--- src/rtl/sdr_tune_ctrl.sv ---
// UART command-frame parser that validates framed config writes and atomically
// updates the NCO phase increment and CIC decimation ratio, answering ACK/NAK.
module sdr_tune_ctrl #(
    parameter logic [63:0] RESET_PHASE_INC = 64'h1B1B4294E949F45,
    parameter logic [15:0] RESET_DECIM     = 16'd4096,
    parameter int unsigned TIMEOUT_CYCLES  = 2_000_000
) (
    input  logic        clk,
    input  logic        rst,
    input  logic        rx_dv,
    input  logic [7:0]  rx_byte,
    input  logic        tx_active,
    input  logic        tx_done,
    output logic        tx_dv,
    output logic [7:0]  tx_byte,
    output logic [63:0] phase_inc,
    output logic [15:0] decim_ratio,
    output logic        cfg_update,
    output logic        frame_err
);

    localparam logic [7:0] SYNC_BYTE    = 8'hA5;
    localparam logic [7:0] ACK_BYTE     = 8'h06;
    localparam logic [7:0] NAK_BYTE     = 8'h15;
    localparam logic [7:0] CMD_PHASE    = 8'h01;
    localparam logic [7:0] CMD_DECIM    = 8'h02;
    localparam logic [7:0] CMD_DEFAULTS = 8'h03;

    typedef enum logic [2:0] {
        IDLE, CMD, PAYLOAD, CHECK, APPLY, RESP, WAIT_TX
    } state_t;

    state_t      state_q, state_d;
    logic [7:0]  cmd_q, cmd_d;
    logic [3:0]  count_q, count_d;
    logic [7:0]  xor_q, xor_d;
    logic [63:0] stage_q, stage_d;
    logic [31:0] gap_q, gap_d;
    logic        pending_q, pending_d;
    logic        nak_q, nak_d;
    logic [63:0] phase_q, phase_d;
    logic [15:0] decim_q, decim_d;
    logic        tx_dv_q, tx_dv_d;
    logic [7:0]  tx_byte_q, tx_byte_d;
    logic        cfg_update_q, cfg_update_d;
    logic        frame_err_q, frame_err_d;
    logic        in_frame;
    logic        timeout;

    assign in_frame = (state_q == CMD) || (state_q == PAYLOAD) || (state_q == CHECK);
    // A pending CHECK decision resolves next cycle, so it is exempt from timeout.
    assign timeout  = in_frame && !pending_q && !rx_dv
                   && (gap_q == TIMEOUT_CYCLES - 32'd1);

    // NOTE: every signal assigned here gets a default first, so no path leaves
    // a variable unassigned and no latch is inferred.
    always_comb begin
        state_d      = state_q;
        cmd_d        = cmd_q;
        count_d      = count_q;
        xor_d        = xor_q;
        stage_d      = stage_q;
        pending_d    = pending_q;
        nak_d        = nak_q;
        phase_d      = phase_q;
        decim_d      = decim_q;
        tx_byte_d    = tx_byte_q;
        tx_dv_d      = 1'b0;
        cfg_update_d = 1'b0;
        frame_err_d  = 1'b0;
        gap_d        = '0;

        if (in_frame && !rx_dv) begin
            gap_d = gap_q + 32'd1;
        end

        unique case (state_q)
            IDLE: begin
                if (rx_dv && rx_byte == SYNC_BYTE) begin
                    state_d = CMD;
                end
            end
            CMD: begin
                if (rx_dv) begin
                    cmd_d     = rx_byte;
                    xor_d     = rx_byte;
                    pending_d = 1'b0;
                    nak_d     = 1'b0;
                    case (rx_byte)
                        CMD_PHASE: begin
                            count_d = 4'd8;
                            state_d = PAYLOAD;
                        end
                        CMD_DECIM: begin
                            count_d = 4'd2;
                            state_d = PAYLOAD;
                        end
                        CMD_DEFAULTS: begin
                            count_d = 4'd0;
                            state_d = CHECK;
                        end
                        default: begin
                            // Reuse the CHECK decision cycle to issue the NAK.
                            count_d   = 4'd0;
                            pending_d = 1'b1;
                            nak_d     = 1'b1;
                            state_d   = CHECK;
                        end
                    endcase
                end
            end
            PAYLOAD: begin
                if (rx_dv) begin
                    stage_d = {stage_q[55:0], rx_byte};
                    xor_d   = xor_q ^ rx_byte;
                    count_d = count_q - 4'd1;
                    if (count_q == 4'd1) begin
                        state_d = CHECK;
                    end
                end
            end
            CHECK: begin
                if (pending_q) begin
                    pending_d = 1'b0;
                    if (nak_q || (cmd_q == CMD_DECIM && stage_q[15:0] < 16'd2)) begin
                        frame_err_d = 1'b1;
                        tx_byte_d   = NAK_BYTE;
                        state_d     = RESP;
                    end else begin
                        state_d = APPLY;
                    end
                end else if (rx_dv) begin
                    nak_d     = (rx_byte != xor_q);
                    pending_d = 1'b1;
                end
            end
            APPLY: begin
                case (cmd_q)
                    CMD_PHASE: phase_d = stage_q;
                    CMD_DECIM: decim_d = stage_q[15:0];
                    default: begin
                        phase_d = RESET_PHASE_INC;
                        decim_d = RESET_DECIM;
                    end
                endcase
                cfg_update_d = 1'b1;
                tx_byte_d    = ACK_BYTE;
                state_d      = RESP;
            end
            RESP: begin
                if (!tx_active) begin
                    tx_dv_d = 1'b1;
                    state_d = WAIT_TX;
                end
            end
            WAIT_TX: begin
                if (tx_done) begin
                    state_d = IDLE;
                end
            end
            default: state_d = IDLE;
        endcase

        if (timeout) begin
            frame_err_d = 1'b1;
            state_d     = IDLE;
        end
    end

    // NOTE: sequential state uses non-blocking assignments so every register
    // samples the pre-edge values regardless of statement order.
    always_ff @(posedge clk) begin
        if (rst) begin
            state_q      <= IDLE;
            cmd_q        <= '0;
            count_q      <= '0;
            xor_q        <= '0;
            stage_q      <= '0;
            gap_q        <= '0;
            pending_q    <= 1'b0;
            nak_q        <= 1'b0;
            phase_q      <= RESET_PHASE_INC;
            decim_q      <= RESET_DECIM;
            tx_dv_q      <= 1'b0;
            tx_byte_q    <= 8'h00;
            cfg_update_q <= 1'b0;
            frame_err_q  <= 1'b0;
        end else begin
            state_q      <= state_d;
            cmd_q        <= cmd_d;
            count_q      <= count_d;
            xor_q        <= xor_d;
            stage_q      <= stage_d;
            gap_q        <= gap_d;
            pending_q    <= pending_d;
            nak_q        <= nak_d;
            phase_q      <= phase_d;
            decim_q      <= decim_d;
            tx_dv_q      <= tx_dv_d;
            tx_byte_q    <= tx_byte_d;
            cfg_update_q <= cfg_update_d;
            frame_err_q  <= frame_err_d;
        end
    end

    assign tx_dv       = tx_dv_q;
    assign tx_byte     = tx_byte_q;
    assign phase_inc   = phase_q;
    assign decim_ratio = decim_q;
    assign cfg_update  = cfg_update_q;
    assign frame_err   = frame_err_q;

endmodule

--- config.mk ---
export PLATFORM = asap7
export DESIGN_NAME = sdr_tune_ctrl
export DESIGN_NICKNAME = d
export VERILOG_FILES = /design/src/rtl/sdr_tune_ctrl.sv
export SDC_FILE = /design/constraint.sdc
export NUM_CORES = 1
export LEC_CHECK = 0
export ABC_AREA = 1
export BUFFER_PORTS_ARGS = -buffer_cell BUFx2_ASAP7_75t_R
export CORE_ASPECT_RATIO = 2
export CORE_MARGIN = 3
export CORE_UTILIZATION = 54
export CORNER = BC
export CTS_CLUSTER_DIAMETER = 5
export CTS_CLUSTER_SIZE = 30
export DETAILED_ROUTE_END_ITERATION = 10
export PLACE_DENSITY_LB_ADDON = 0.25
export RECOVER_POWER = 25
export SLEW_MARGIN = 20
export SYNTH_ARGS = -nofsm -noshare
export SYNTH_HDL_FRONTEND = slang
export SYNTH_SLANG_ARGS = --single-unit
--- constraint.sdc ---
# times in ps, capacitances in fF
create_clock -name clk -period 190 [get_ports clk]
set_input_delay 19 -clock clk [delete_from_list [all_inputs] [get_ports clk]]
set_output_delay 19 -clock clk [all_outputs]
set_load 1 [all_outputs]
# [After elaboration in Yosys (flattened, before gate mapping)]
# Cells that the tools add are included.
# Widths: inputs -> output; s select.
[classes] addsub=2 multipliers=0 div=0 magnitude_cmp=1 eq_ne=25 n_shift=0 mux=36 bitwise_logic=5 reduce_logical=29
[op_table] cell="$pmux 64 s2" count=1
[op_table] cell="$add 32x1->32 const B" count=1
[op_table] cell="$eq 32x21->1 const B" count=1
[op_table] cell="$mux 8" count=4
[op_table] cell="$pmux 16 s2" count=1
[op_table] cell="$pmux 8 s2" count=2
[op_table] cell="$eq 8x2->1 const B" count=3
[op_table] cell="$mux 3" count=7
[op_table] cell="$pmux 3 s7" count=1
[op_table] cell="$eq 8x1->1 const B" count=2
[op_table] cell="$lt 16x2->1 const B" count=1
[op_table] cell="$ne 2x2->1 const B" count=8
[op_table] cell="$pmux 4 s2" count=2
[op_table] cell="$mux 1" count=14
[op_table] cell="$reduce_and 2->1" count=5
[op_table] cell="$eq 3x3->1 const B" count=3
[op_table] cell="$eq 8x8->1 const B" count=1
[op_table] cell="$mux 4" count=2
[op_table] cell="$ne 8x8->1" count=1
[op_table] cell="$reduce_or 2->1" count=4
[op_table] cell="$xor 8x8->8" count=1
[op_table] cell="$reduce_and 7->1" count=1
[op_table] cell="$eq 3x2->1 const B" count=2
[op_table] cell="$logic_and 1x1->1" count=6
[op_table] cell="13 further kinds" count=24
[totals] ff_bits=212 latchBits=0 ram_bits=0 mem_bits_ro=0 in_bits=13 out_inout_bits=91 wordCells=112 mem_count=0

# [Depth between registers and ports, before layout]
# Gate-level depths: netlist of run 1.
[depth] depth_word=7 mapped_depth=10 ltp_nobuf=10

# [Least setup slack after synthesis of run 1]
# Ideal clock, no wire load.
[synth_timing] path_type="register to register" start="reg gap_q[2]" end="reg gap_q[18]" setup_time_ps=15.1 arrival_ps=176.0 required_ps=174.9 slack_ps=-1.0 path_stages_with_launch=9 n_path_buf=0 period_less_slack_ps=191.0 cell_sequence="DFFHQNx1 > NOR2x2 > NAND3x2 > INVx5 > NAND3x2 > NOR2x2 > NAND2x2 > AND2x2 > OA21x2"
[synth_via] elab_chain_cells=1
[synth_lines] item="from (decl)" line_no="38" text="logic [31:0] gap_q, gap_d;"
[synth_lines] item="from (signal assigned)" line_no="194" text="gap_q <= gap_d;"
[synth_lines] item="$add 32x1->32" line_no="74" text="gap_d = gap_q + 32'd1;"
# Every way passes these cells.
# A chain may end at the register's enable or synchronous reset.

# [Final worst setup path of run 1]
[layout_timing] start="reg state_q[1]" end="reg xor_q[2]"
[layout_via] elab_chain_cells=3 elab_cells_between_ends=7 cone_classes="eq/ne: 4; mux: 1; reduce/logical: 2"
[layout_lines] item="from (decl)" line_no="33" text="state_t state_q, state_d;"
[layout_lines] item="from (signal assigned)" line_no="189" text="state_q <= state_d;"
[layout_lines] item="$eq 3x2->1 or $eq 3x1->1 (tied branches)" line_no="77" text="unique case (state_q)"
[layout_lines] item="$ne 2x2->1 (no line) or $reduce_bool 2->1 (tied branches)"
[layout_lines] item="$reduce_and 3->1 (no line)"
[layout_lines] item="to (signal assigned)" line_no="192" text="xor_q <= xor_d;"
[layout_lines] item="to (decl)" line_no="36" text="logic [7:0] xor_q, xor_d;"
# Parallel ways exist; a longest one is shown, timed or not.

==> out/results.env, run 1 <==
OUTCOME='finished with violations'
FAILING_CHECKS='negative setup slack'
FIN_TNS_SETUP_PS=-5.56
CLOCK_TREE.ROOT_CELL='BUFx8_ASAP7_75t_R'
NUMBER_OF_NETS_STILL_FAILING_ANTENNA_CHECKS_AFTER_ROUTING=0
P_LEAK_nW=117
WORST_IR_DROP_VDD_mV=9.63
PATH_CLK_SLEW_PS=15
IO-PIN-COUNT=104
FINAL_LAYOUT_SIZE_SUFFIX_GT1_FRAC=0.409
FIRST_ITER_VIOLATIONS=262
RELSLEWSLACK=0.684
INSERTEDDIODECOUNT=0
MIN_PATH_TYPE='in2reg'
CORE_AREA_UM2=265
PLACE_INST=1401
SYNTH_CELL_TYPES=40
SETUP.WORST_PATH.CLASS='reg2reg'
POSTSYNTHCELLCOUNT=1113
WORST_EP_ARRIVAL_TIME_PS=238
GRT_MAX_DEGREE=56
CLOCK-SINKS=207
CTS_BUFFER_DEPTH=3
FINAL.SETUP.WORST_SLACK_PS=-1.93
SYNTH_TOP_FLOP_CELL='DFFHQNx1_ASAP7_75t_R'
FP.DIEW_UM=17.6
CAP_VIOL_MAX_COUNT=0
WIRE_LENGTH_OF_THE_FIRST_GLOBAL_ROUTING_PASS_MM=4.67
POWER_DENSITY_nW_PER_UM2=27800
FINAL_HOLD_VIO_COUNT=0
TRITONCTS='built'
CTS_BUFFERS=14
LAYOUT_WORST_PATH_CYCLE_SHARE=1.01
CLK_LATENCY_PS=64
WORSTMARGINPINSLEW_PS=101
GRT_OVERFLOW_TOTAL=0
CRIT_FANOUT=8
SYNTH.YOSYS.SEQ_AREA_SHARE=0.413
RSZ0062_AT_GRT='true'
DRT-TOTAL-WL_MM=3.03
VIAS_IN_THE_FIRST_GLOBAL_ROUTE=8989
FINAL_COMMON_CELL='DFFHQNx1_ASAP7_75t_R'
START_KIND='flop'
DETAILED_PLACE_HPWL_MM=2.29
PRE_CTS_WS_PS=-9.24
PLACEMENTROWS=85
CRITPATHCAPTURETYPE='flop'
SYNTH-SEQ-CELLS=207
GLOBAL_ROUTE.USAGE.TOTAL=0.0689
START_UTIL=0.551
BUFFER_PORTS.INSERTED=99
LAYOUT.CELLS.MOST_COMMON_LIST='DFFHQNx1_ASAP7_75t_R (206), OA21x2_ASAP7_75t_R (189), INVx1_ASAP7_75t_R (187)'
SYNTH_AREA_PER_CELL_UM2=0.131
MAX_CLOCK_FREQ_MHz=5210
VIAS_PER_CELL=6.46
ROUTER_ITERATIONS_BEFORE_ANTENNA_REPAIR=4
ROUTEDWLPERCELL_UM=2.06
CRITPATHREQUIREDTIME_PS=236
HTREE_NUM_LEVELS=1
VIA_COUNT=9497
CLOCK-SKEW-FINAL_PS=7.15
PLACE.GP.CONGESTION=0.563
SETUP_VIOL=6
DIE_Y_UM=29.3
DRC=0
POST_LAYOUT_NONFILLER_INSTANCES=1470
REPORT.FINAL.SLEW_VIOL_COUNT=0
ASYNC_RESET_FF_FRAC=0
PERIOD_MINUS_SLACK_PS=192
SYN_TO_FINAL_GROWTH_PCT=18.0
DIEAREA_UM2=516
YS.WARNINGS.COUNT=1
LAYOUT.NETS=1305
SYN-CELL-AREA_UM2=146
## through the flow
step	cell area [um^2]	util	hold WS, ps	power (mW)
2_1_floorplan	146	-	22.0	3.08
3_3_place_gp	161	0.606	34.7	3.27
3_5_place_dp	161	0.606	35.0	3.28
4_1_cts	170	0.643	0.0442	4.77
5_1_grt	172	0.650	0.0865	4.91
6_report	172	0.650	2.37	4.80
## state kept, by name (all words and copies together), names as in the netlist, 3 cells and up
register	flops
phase_inc	64
gap_q	32
stage_q	64
count_q	4
xor_q	8
tx_byte	3
state_q	3
cmd_q	8
decim_ratio	16
## logic make-up after synthesis
kind of cell           after synthesis  synth area share
other                                1          0.000299
AND/OR/NAND/NOR                    249             0.171
buffers and inverters              271             0.111
flip-flops                         207             0.413
AO/OA/AOI/OAI                      371             0.289
XOR/XNOR                            14            0.0154
## layout make-up
type,count,area (um^2)
fillers,1401,92.8
clock buffers,17,4.72
inverters,201,9.27
repair buffers,230,20.9
tie cells,4,0.175
well taps,170,4.96
clock inverters,7,2.33
multi-input cells,634,69.6
flip-flops and latches,207,60.4
## Yosys cell counts (4+ instances only)
master,instances,area (um^2)
AND2x2_ASAP7_75t_R,18,1.57
NAND3x1_ASAP7_75t_R,9,1.44
OA21x2_ASAP7_75t_R,189,19.3
INVx2_ASAP7_75t_R,5,0.292
NAND2x1_ASAP7_75t_R,59,5.16
AOI211x1_ASAP7_75t_R,49,8.57
AND3x1_ASAP7_75t_R,37,3.24
AND4x1_ASAP7_75t_R,5,0.510
BUFx12f_ASAP7_75t_R,4,1.05
NOR2x1_ASAP7_75t_R,82,7.17
BUFx4f_ASAP7_75t_R,7,0.816
XNOR2x2_ASAP7_75t_R,11,1.76
BUFx6f_ASAP7_75t_R,8,1.17
DFFHQNx1_ASAP7_75t_R,207,60.4
AO21x1_ASAP7_75t_R,42,3.67
NOR2x2_ASAP7_75t_R,9,1.31
INVx1_ASAP7_75t_R,190,8.31
BUFx3_ASAP7_75t_R,22,1.92
OR4x1_ASAP7_75t_R,6,0.612
AOI21x1_ASAP7_75t_R,41,4.78
OA211x2_ASAP7_75t_R,9,1.05
OAI21x1_ASAP7_75t_R,40,4.67
BUFx2_ASAP7_75t_R,29,2.11
NAND2x2_ASAP7_75t_R,7,1.02
## report_power, final
group          switching [mW]  total [mW]  internal, mW  leakage, nW
Sequential              0.111        2.04          1.93         32.9
Clock                   0.724        1.48         0.757         5.93
Combinational           0.671        1.28         0.608         77.8
## path summary, 6_finish.rpt
path	endpoint	cells after the start	startpoint	slack, ps
worst max register to register	xor_q[2]$_SDFFE_PP0P_	7	state_q[1]$_SDFFE_PP0P_	-2
worst min register to register	phase_inc[30]$_SDFFE_PP1P_	1	phase_inc[30]$_SDFFE_PP1P_	35
worst max-delay path	xor_q[2]$_SDFFE_PP0P_	7	state_q[1]$_SDFFE_PP0P_	-2
worst min-delay path	stage_q[2]$_SDFFE_PP0P_	4	rx_byte[2]	2
## routing by layer
| layer | part of all wire | up-vias | wire length (um) | GRT usage |
|---|---|---|---|---|
| M1 | - | 3939 | - | - |
| M2 | 0.32 | 5114 | 979 | 0.125 |
| M3 | 0.55 | 369 | 1680 | 0.161 |
| M4 | 0.088 | 75 | 267 | 0.0233 |
| M5 | 0.034 | 0 | 104 | 0.0192 |
| M6 | 0 | 0 | 0 | 0 |
| M7 | 0 | - | 0 | 0 |
## critical path, cell delays in order, from the launching register on
cell,delay (ps)
DFFHQNx2_ASAP7_75t_R,56
BUFx6f_ASAP7_75t_R,20
AND3x4_ASAP7_75t_R,18
NAND2x2_ASAP7_75t_R,11
NAND2x2_ASAP7_75t_R,13
BUFx6f_ASAP7_75t_R,17
OA211x2_ASAP7_75t_R,27
AOI211x1_ASAP7_75t_R,11
## repair_timing
| item | in CTS | in global routing |
|---|---|---|
| endpoints found under the hold margin | 32 | 1 |
| cloned | 1 | 1 |
| hold buffers | 20 | 1 |
| setup buffers | 9 | 13 |
| pin swaps | 10 | 36 |
| setup endpoints to repair | 96 | 76 |
| resized for setup | 5 | 9 |
Note: power is estimated with default switching activity, not from simulation.
==> run 2: changes to the inputs <==
--- a/config.mk
+++ b/config.mk
@@ -16,6 +16,7 @@
 export DETAILED_ROUTE_END_ITERATION = 10
 export PLACE_DENSITY_LB_ADDON = 0.25
 export RECOVER_POWER = 25
+export REMOVE_ABC_BUFFERS = 1
 export SLEW_MARGIN = 20
 export SYNTH_ARGS = -nofsm -noshare
 export SYNTH_HDL_FRONTEND = slang
==> out/results.env, run 2 (same netlist as run 1, synthesis figures left out) <==
OUTCOME='finished with violations'
FAILING_CHECKS='negative setup slack'
DRC=0
GLOBAL_ROUTE.USAGE.TOTAL=0.0713
CRITPATHREQUIREDTIME_PS=237
GRT_MAX_DEGREE=41
AREA.SEQUENTIAL_UM2=60.4
ROUTEDWLPERCELL_UM=2.14
CLOCK-SINKS=207
CP_SLOWEST_CELL='DFFHQNx1_ASAP7_75t_R'
ROUTER_ITERATIONS_BEFORE_ANTENNA_REPAIR=4
RSZ0062_AT_GRT='true'
HOLDWS_PS=3.02
INSERTEDDIODECOUNT=0
REPORT.FINAL.SLEW_VIOL_COUNT=0
POWER_DENSITY_nW_PER_UM2=27900
MIN_PATH_TYPE='in2reg'
IO-PIN-COUNT=104
SETUP.WORST_PATH.CLASS='reg2reg'
R2R_END='phase_inc[41]$_SDFFE_PP0P_'
DRT-TOTAL-WL_MM=3.13
P_LEAK_nW=116
CRITPATHCAPTURETYPE='flop'
WORST_IR_DROP_VDD_mV=9.84
FINAL.SETUP.WORST_SLACK_PS=-1.65
TRITONCTS='built'
DIEAREA_UM2=516
LAYOUT_WORST_PATH_CYCLE_SHARE=1.01
CAP_VIOL_MAX_COUNT=0
PERIOD_MINUS_SLACK_PS=192
FIN_TOTAL_PWR_mW=4.81
WORST_R2R_STARTPOINT='cmd_q[6]$_SDFFE_PP0P_'
CTS_BUFFER_DEPTH=3
LAYOUT.CELLS.MOST_COMMON_LIST='DFFHQNx1_ASAP7_75t_R (205), OA21x2_ASAP7_75t_R (189), INVx1_ASAP7_75t_R (186)'
PRE_CTS_WS_PS=-4.27
WORSTMARGINPINSLEW_PS=81.3
FIN_AREA_UM2=172
BUFFER_PORTS.INSERTED=99
VIAS_IN_THE_FIRST_GLOBAL_ROUTE=9047
FINAL_LAYOUT_SIZE_SUFFIX_GT1_FRAC=0.409
CRIT_FANOUT=23
FIN_TNS_SETUP_PS=-6.21
FIRST_ITER_VIOLATIONS=171
CRITICAL_PATH.MAX_STAGE_DELAY_PS=41
WORSTREGTOREGCELLS=6
CLOCK_TREE.ROOT_CELL='BUFx8_ASAP7_75t_R'
DEPTH_OF_THE_WORST_HOLD_TIMING_PATH=4
PLACE.GP.CONGESTION=0.560
HP_START='rx_byte[0]'
CRIT_CHAIN='AND4x2 > BUFx6f > NAND2x2 > BUFx6f > OA21x2 > AOI211x1'
NUMBER_OF_NETS_STILL_FAILING_ANTENNA_CHECKS_AFTER_ROUTING=0
SETUP_VIOL=5
PLACEMENTROWS=85
PATH_CLK_SLEW_PS=18
FP.DIEW_UM=17.6
CTS_BUFFERS=15
HOLD_END='stage_q[0]$_SDFFE_PP0P_'
DIE_Y_UM=29.3
CRITICAL_PATH.MOST_COMMON_CELL='BUFx6f_ASAP7_75t_R'
VIA_COUNT=9540
CLK_LATENCY_PS=65
GRT_OVERFLOW_TOTAL=0
DETAILED_PLACE.AREA_UM2=161
WORST_EP_ARRIVAL_TIME_PS=239
RELSLEWSLACK=0.746
SYN_TO_FINAL_GROWTH_PCT=17.7
CORE_AREA_UM2=265
HTREE_NUM_LEVELS=1
FINAL.FILL_COUNT=1392
WIRE_LENGTH_OF_THE_FIRST_GLOBAL_ROUTING_PASS_MM=4.82
FINAL_HOLD_VIO_COUNT=0
R2R_SLACK_PS=-2
DETAILED_PLACE_HPWL_MM=2.38
LAYOUT.NETS=1300
FOOTPRINT_OF_THE_MULTI_INPUT_GATES_UM2=69.8
FINAL_COMMON_CELL='DFFHQNx1_ASAP7_75t_R'
CLOCK-SKEW-FINAL_PS=7.43
START_KIND='flop'
VIAS_PER_CELL=6.51
START_UTIL=0.551
MAX_CLOCK_FREQ_MHz=5220
==> run 2: how the worst max path moves through the flow <==
stage | startpoint | endpoint | slack, ps | cells past startpoint
2_1_floorplan | state_q[1]$_SDFFE_PP0P_ | stage_q[5]$_SDFFE_PP0P_ | -219 | 6
3_3_place_gp | state_q[1]$_SDFFE_PP0P_ | state_q[1]$_SDFFE_PP0P_ | -2 | 8
3_5_place_dp | state_q[1]$_SDFFE_PP0P_ | state_q[2]$_SDFFE_PP0P_ | -4 | 8
4_1_cts | state_q[0]$_SDFFE_PP0P_ | xor_q[1]$_SDFFE_PP0P_ | 1 | 8
5_1_grt | state_q[1]$_SDFFE_PP0P_ | count_q[3]$_SDFFE_PP0P_ | -3 | 9
6_report | cmd_q[6]$_SDFFE_PP0P_ | phase_inc[41]$_SDFFE_PP0P_ | -2 | 6
==> run 2: critical path: cells and delay by family, from the launching register on <==
| kind | cells | cell delay, ps |
|---|---|---|
| AOI/OAI and AO/OA | 2 | 35 |
| buffers and inverters | 2 | 39 |
| DFF | 1 | 41 |
| and+or+nand+nor | 2 | 46 |
==> run 2: area by class of cell <==
type / count / area share
clock buffers: 15 / 0.0254
repair buffers: 224 / 0.118
flip-flops and latches: 207 / 0.351
tie cells: 4 / 0.00102
multi-input cells: 634 / 0.406
clock inverters: 10 / 0.0164
inverters: 201 / 0.0537
well taps: 170 / 0.0288
==> run 2: where the power goes <==
| group | switching, mW | internal [mW] | total [mW] |
|---|---|---|---|
| sequential | 0.110 | 1.93 | 2.04 |
| clock | 0.767 | 0.727 | 1.49 |
| combinational | 0.670 | 0.604 | 1.27 |
| total | 1.55 | 3.26 | 4.81 |
==> run 2: stage by stage <==
stage | utilization | instances
global placement | 0.605 | 1403
floorplan | - | 1046
finish | 0.648 | 1465
global route | 0.648 | 1465
CTS | 0.638 | 1447
detailed placement | 0.605 | 1403
==> run 2: timing repair <==
action | CTS | global route
endpoints found under the setup margin | 11 | 107
resized for setup | 3 | 21
hold buffers | 18 | 0
setup buffers | 1 | 18
pin swaps | 0 | 21
hold endpoints to repair | 27 | 0
==> run 2: routing by layer <==
metal / vias up / wire, um / GRT usage
M7: - / 0 / 0
M6: 0 / 0 / 0
M5: 0 / 78 / 0.0141
M4: 62 / 267 / 0.0200
M3: 353 / 1700 / 0.165
M2: 5196 / 1080 / 0.141
M1: 3929 / - / -
==> run 3: changes to the inputs <==
--- a/config.mk
+++ b/config.mk
@@ -6,9 +6,8 @@
 export NUM_CORES = 1
 export LEC_CHECK = 0
 export ABC_AREA = 1
-export BUFFER_PORTS_ARGS = -buffer_cell BUFx2_ASAP7_75t_R
+export BUFFER_PORTS_ARGS = -buffer_cell BUFx4_ASAP7_75t_R
 export CORE_ASPECT_RATIO = 2
-export CORE_MARGIN = 3
 export CORE_UTILIZATION = 54
 export CORNER = BC
 export CTS_CLUSTER_DIAMETER = 5
==> out/results.env, run 3 (same netlist as run 1, synthesis figures left out) <==
HTREE_NUM_LEVELS=1
GRT_MAX_DEGREE=55
VIAS_PER_CELL=6.56
ROUTEDWLPERCELL_UM=1.99
FINAL_HOLD_VIO_COUNT=0
SETUP.WORST_PATH.CLASS='reg2reg'
PRE_CTS_WS_PS=-2.24
AREA.SEQUENTIAL_UM2=60.4
DRT-TOTAL-WL_MM=2.94
CLOCK-SKEW-FINAL_PS=6.20
WORSTREGTOREGCELLS=7
VIAS_IN_THE_FIRST_GLOBAL_ROUTE=9271
WORST_EP_ARRIVAL_TIME_PS=241
PERIOD_MINUS_SLACK_PS=194
LAYOUT.NETS=1313
LAYOUT.CELLS.MOST_COMMON_LIST='DFFHQNx1_ASAP7_75t_R (204), OA21x2_ASAP7_75t_R (189), INVx1_ASAP7_75t_R (186)'
FAILING_CHECKS='negative setup slack'
INSERTEDDIODECOUNT=0
CP_SLOWEST_CELL='DFFHQNx1_ASAP7_75t_R'
PLACEMENTROWS=85
FINAL.SETUP.WORST_SLACK_PS=-3.64
VIA_COUNT=9693
WORSTMARGINPINSLEW_PS=78.7
GLOBAL_ROUTE.USAGE.TOTAL=0.104
WORST_IR_DROP_VDD_mV=9.25
RSZ0062_AT_GRT='true'
OUTCOME='finished with violations'
DIE_Y_UM=25.3
START_KIND='flop'
BUFFER_PORTS.INSERTED=99
FIN_AREA_UM2=176
PATH_CLK_SLEW_PS=14
START_UTIL=0.551
CRIT_FANOUT=36
POWER_DENSITY_nW_PER_UM2=27800
CTS_BUFFERS=15
P_LEAK_nW=122
RELSLEWSLACK=0.754
TRITONCTS='built'
DEPTH_OF_THE_WORST_HOLD_TIMING_PATH=4
FIN_TOTAL_PWR_mW=4.87
SETUP_VIOL=13
MIN_PATH_TYPE='in2reg'
PLACE.GP.CONGESTION=0.552
FINAL_LAYOUT_SIZE_SUFFIX_GT1_FRAC=0.413
CLOCK-SINKS=207
DETAILED_PLACE.AREA_UM2=165
ROUTER_ITERATIONS_BEFORE_ANTENNA_REPAIR=2
DETAILED_PLACE_HPWL_MM=2.17
DRC=0
REPORT.FINAL.SLEW_VIOL_COUNT=0
GRT_OVERFLOW_TOTAL=0
DIEAREA_UM2=344
CLOCK_TREE.ROOT_CELL='BUFx8_ASAP7_75t_R'
CRITPATHREQUIREDTIME_PS=237
FOOTPRINT_OF_THE_MULTI_INPUT_GATES_UM2=69.5
CRITPATHCAPTURETYPE='flop'
CRITICAL_PATH.MAX_STAGE_DELAY_PS=41
CTS_BUFFER_DEPTH=3
LAYOUT_WORST_PATH_CYCLE_SHARE=1.02
CLK_LATENCY_PS=63
FP.DIEW_UM=13.6
FINAL_COMMON_CELL='DFFHQNx1_ASAP7_75t_R'
CAP_VIOL_MAX_COUNT=0
FIRST_ITER_VIOLATIONS=140
WIRE_LENGTH_OF_THE_FIRST_GLOBAL_ROUTING_PASS_MM=4.61
SYN_TO_FINAL_GROWTH_PCT=20.1
CORE_AREA_UM2=265
FINAL.FILL_COUNT=1391
MAX_CLOCK_FREQ_MHz=5160
NUMBER_OF_NETS_STILL_FAILING_ANTENNA_CHECKS_AFTER_ROUTING=0
IO-PIN-COUNT=104
CRIT_CHAIN='INVx2 > AND4x1 > NAND2x2 > AND2x4 > BUFx12f > OA21x2 > AOI211x1'
-- run 3: worst paths after layout --
| kind | start | to | slack, ps |
|---|---|---|---|
| hold / removal | rx_byte[4] | stage_q[4]$_SDFFE_PP0P_ | 3 |
| setup / recovery | cmd_q[1]$_SDFFE_PP0P_ | phase_inc[41]$_SDFFE_PP0P_ | -4 |
| setup reg to reg | cmd_q[1]$_SDFFE_PP0P_ | phase_inc[41]$_SDFFE_PP0P_ | -4 |
| hold reg to reg | stage_q[48]$_SDFFE_PP0P_ | stage_q[56]$_SDFFE_PP0P_ | 32 |
-- run 3: repair_timing --
action,in CTS,in global routing
setup endpoints to repair,8,28
resized for setup,3,14
hold buffers,20,0
hold endpoints to repair,26,0
pin swaps,1,12
setup buffers,0,18
-- run 3: through the flow --
stage	hold slack, ps	util	setup TNS, ps	std cells
after floorplan	13.7	-	-22318	1046
after global placement	34.7	0.620	-0.500	1415
after detailed placement	35.0	0.620	-2.80	1415
after CTS	2.06	0.654	-0.0825	1459
after global routing	0.402	0.662	-53.8	1477
final	3.46	0.662	-31.4	1477
-- run 3: metal layers --
metal	wire length, um	GRT usage	vias up	share of wire
M7	0	0	-	0
M6	0	0	0	0
M5	82	0.0245	0	0.028
M4	194	0.0178	61	0.066
M3	1710	0.256	369	0.58
M2	953	0.195	5308	0.32
M1	-	-	3955	-
-- run 3: area by class of cell --
| type | count | area share |
|---|---|---|
| clock inverters | 8 | 0.0146 |
| repair buffers | 237 | 0.136 |
| well taps | 170 | 0.0282 |
| flip-flops and latches | 207 | 0.344 |
| clock buffers | 16 | 0.0274 |
| multi-input cells | 634 | 0.396 |
| tie cells | 4 | 0.000997 |
| inverters | 201 | 0.0527 |
-- run 3: worst max-delay path: cells and delay by family (launching register included) --
family	cells	cell delay, ps
AND/OR/NAND/NOR	3	57
flip-flops	1	41
AO/OA/AOI/OAI	2	34
buffers and inverters	2	24
-- run 3: where the power goes --
| group | switching [mW] | leakage, nW | internal (mW) |
|---|---|---|---|
| registers | 0.115 | 33.0 | 1.93 |
| clock network | 0.749 | 6.23 | 0.788 |
| logic | 0.666 | 83.0 | 0.629 |
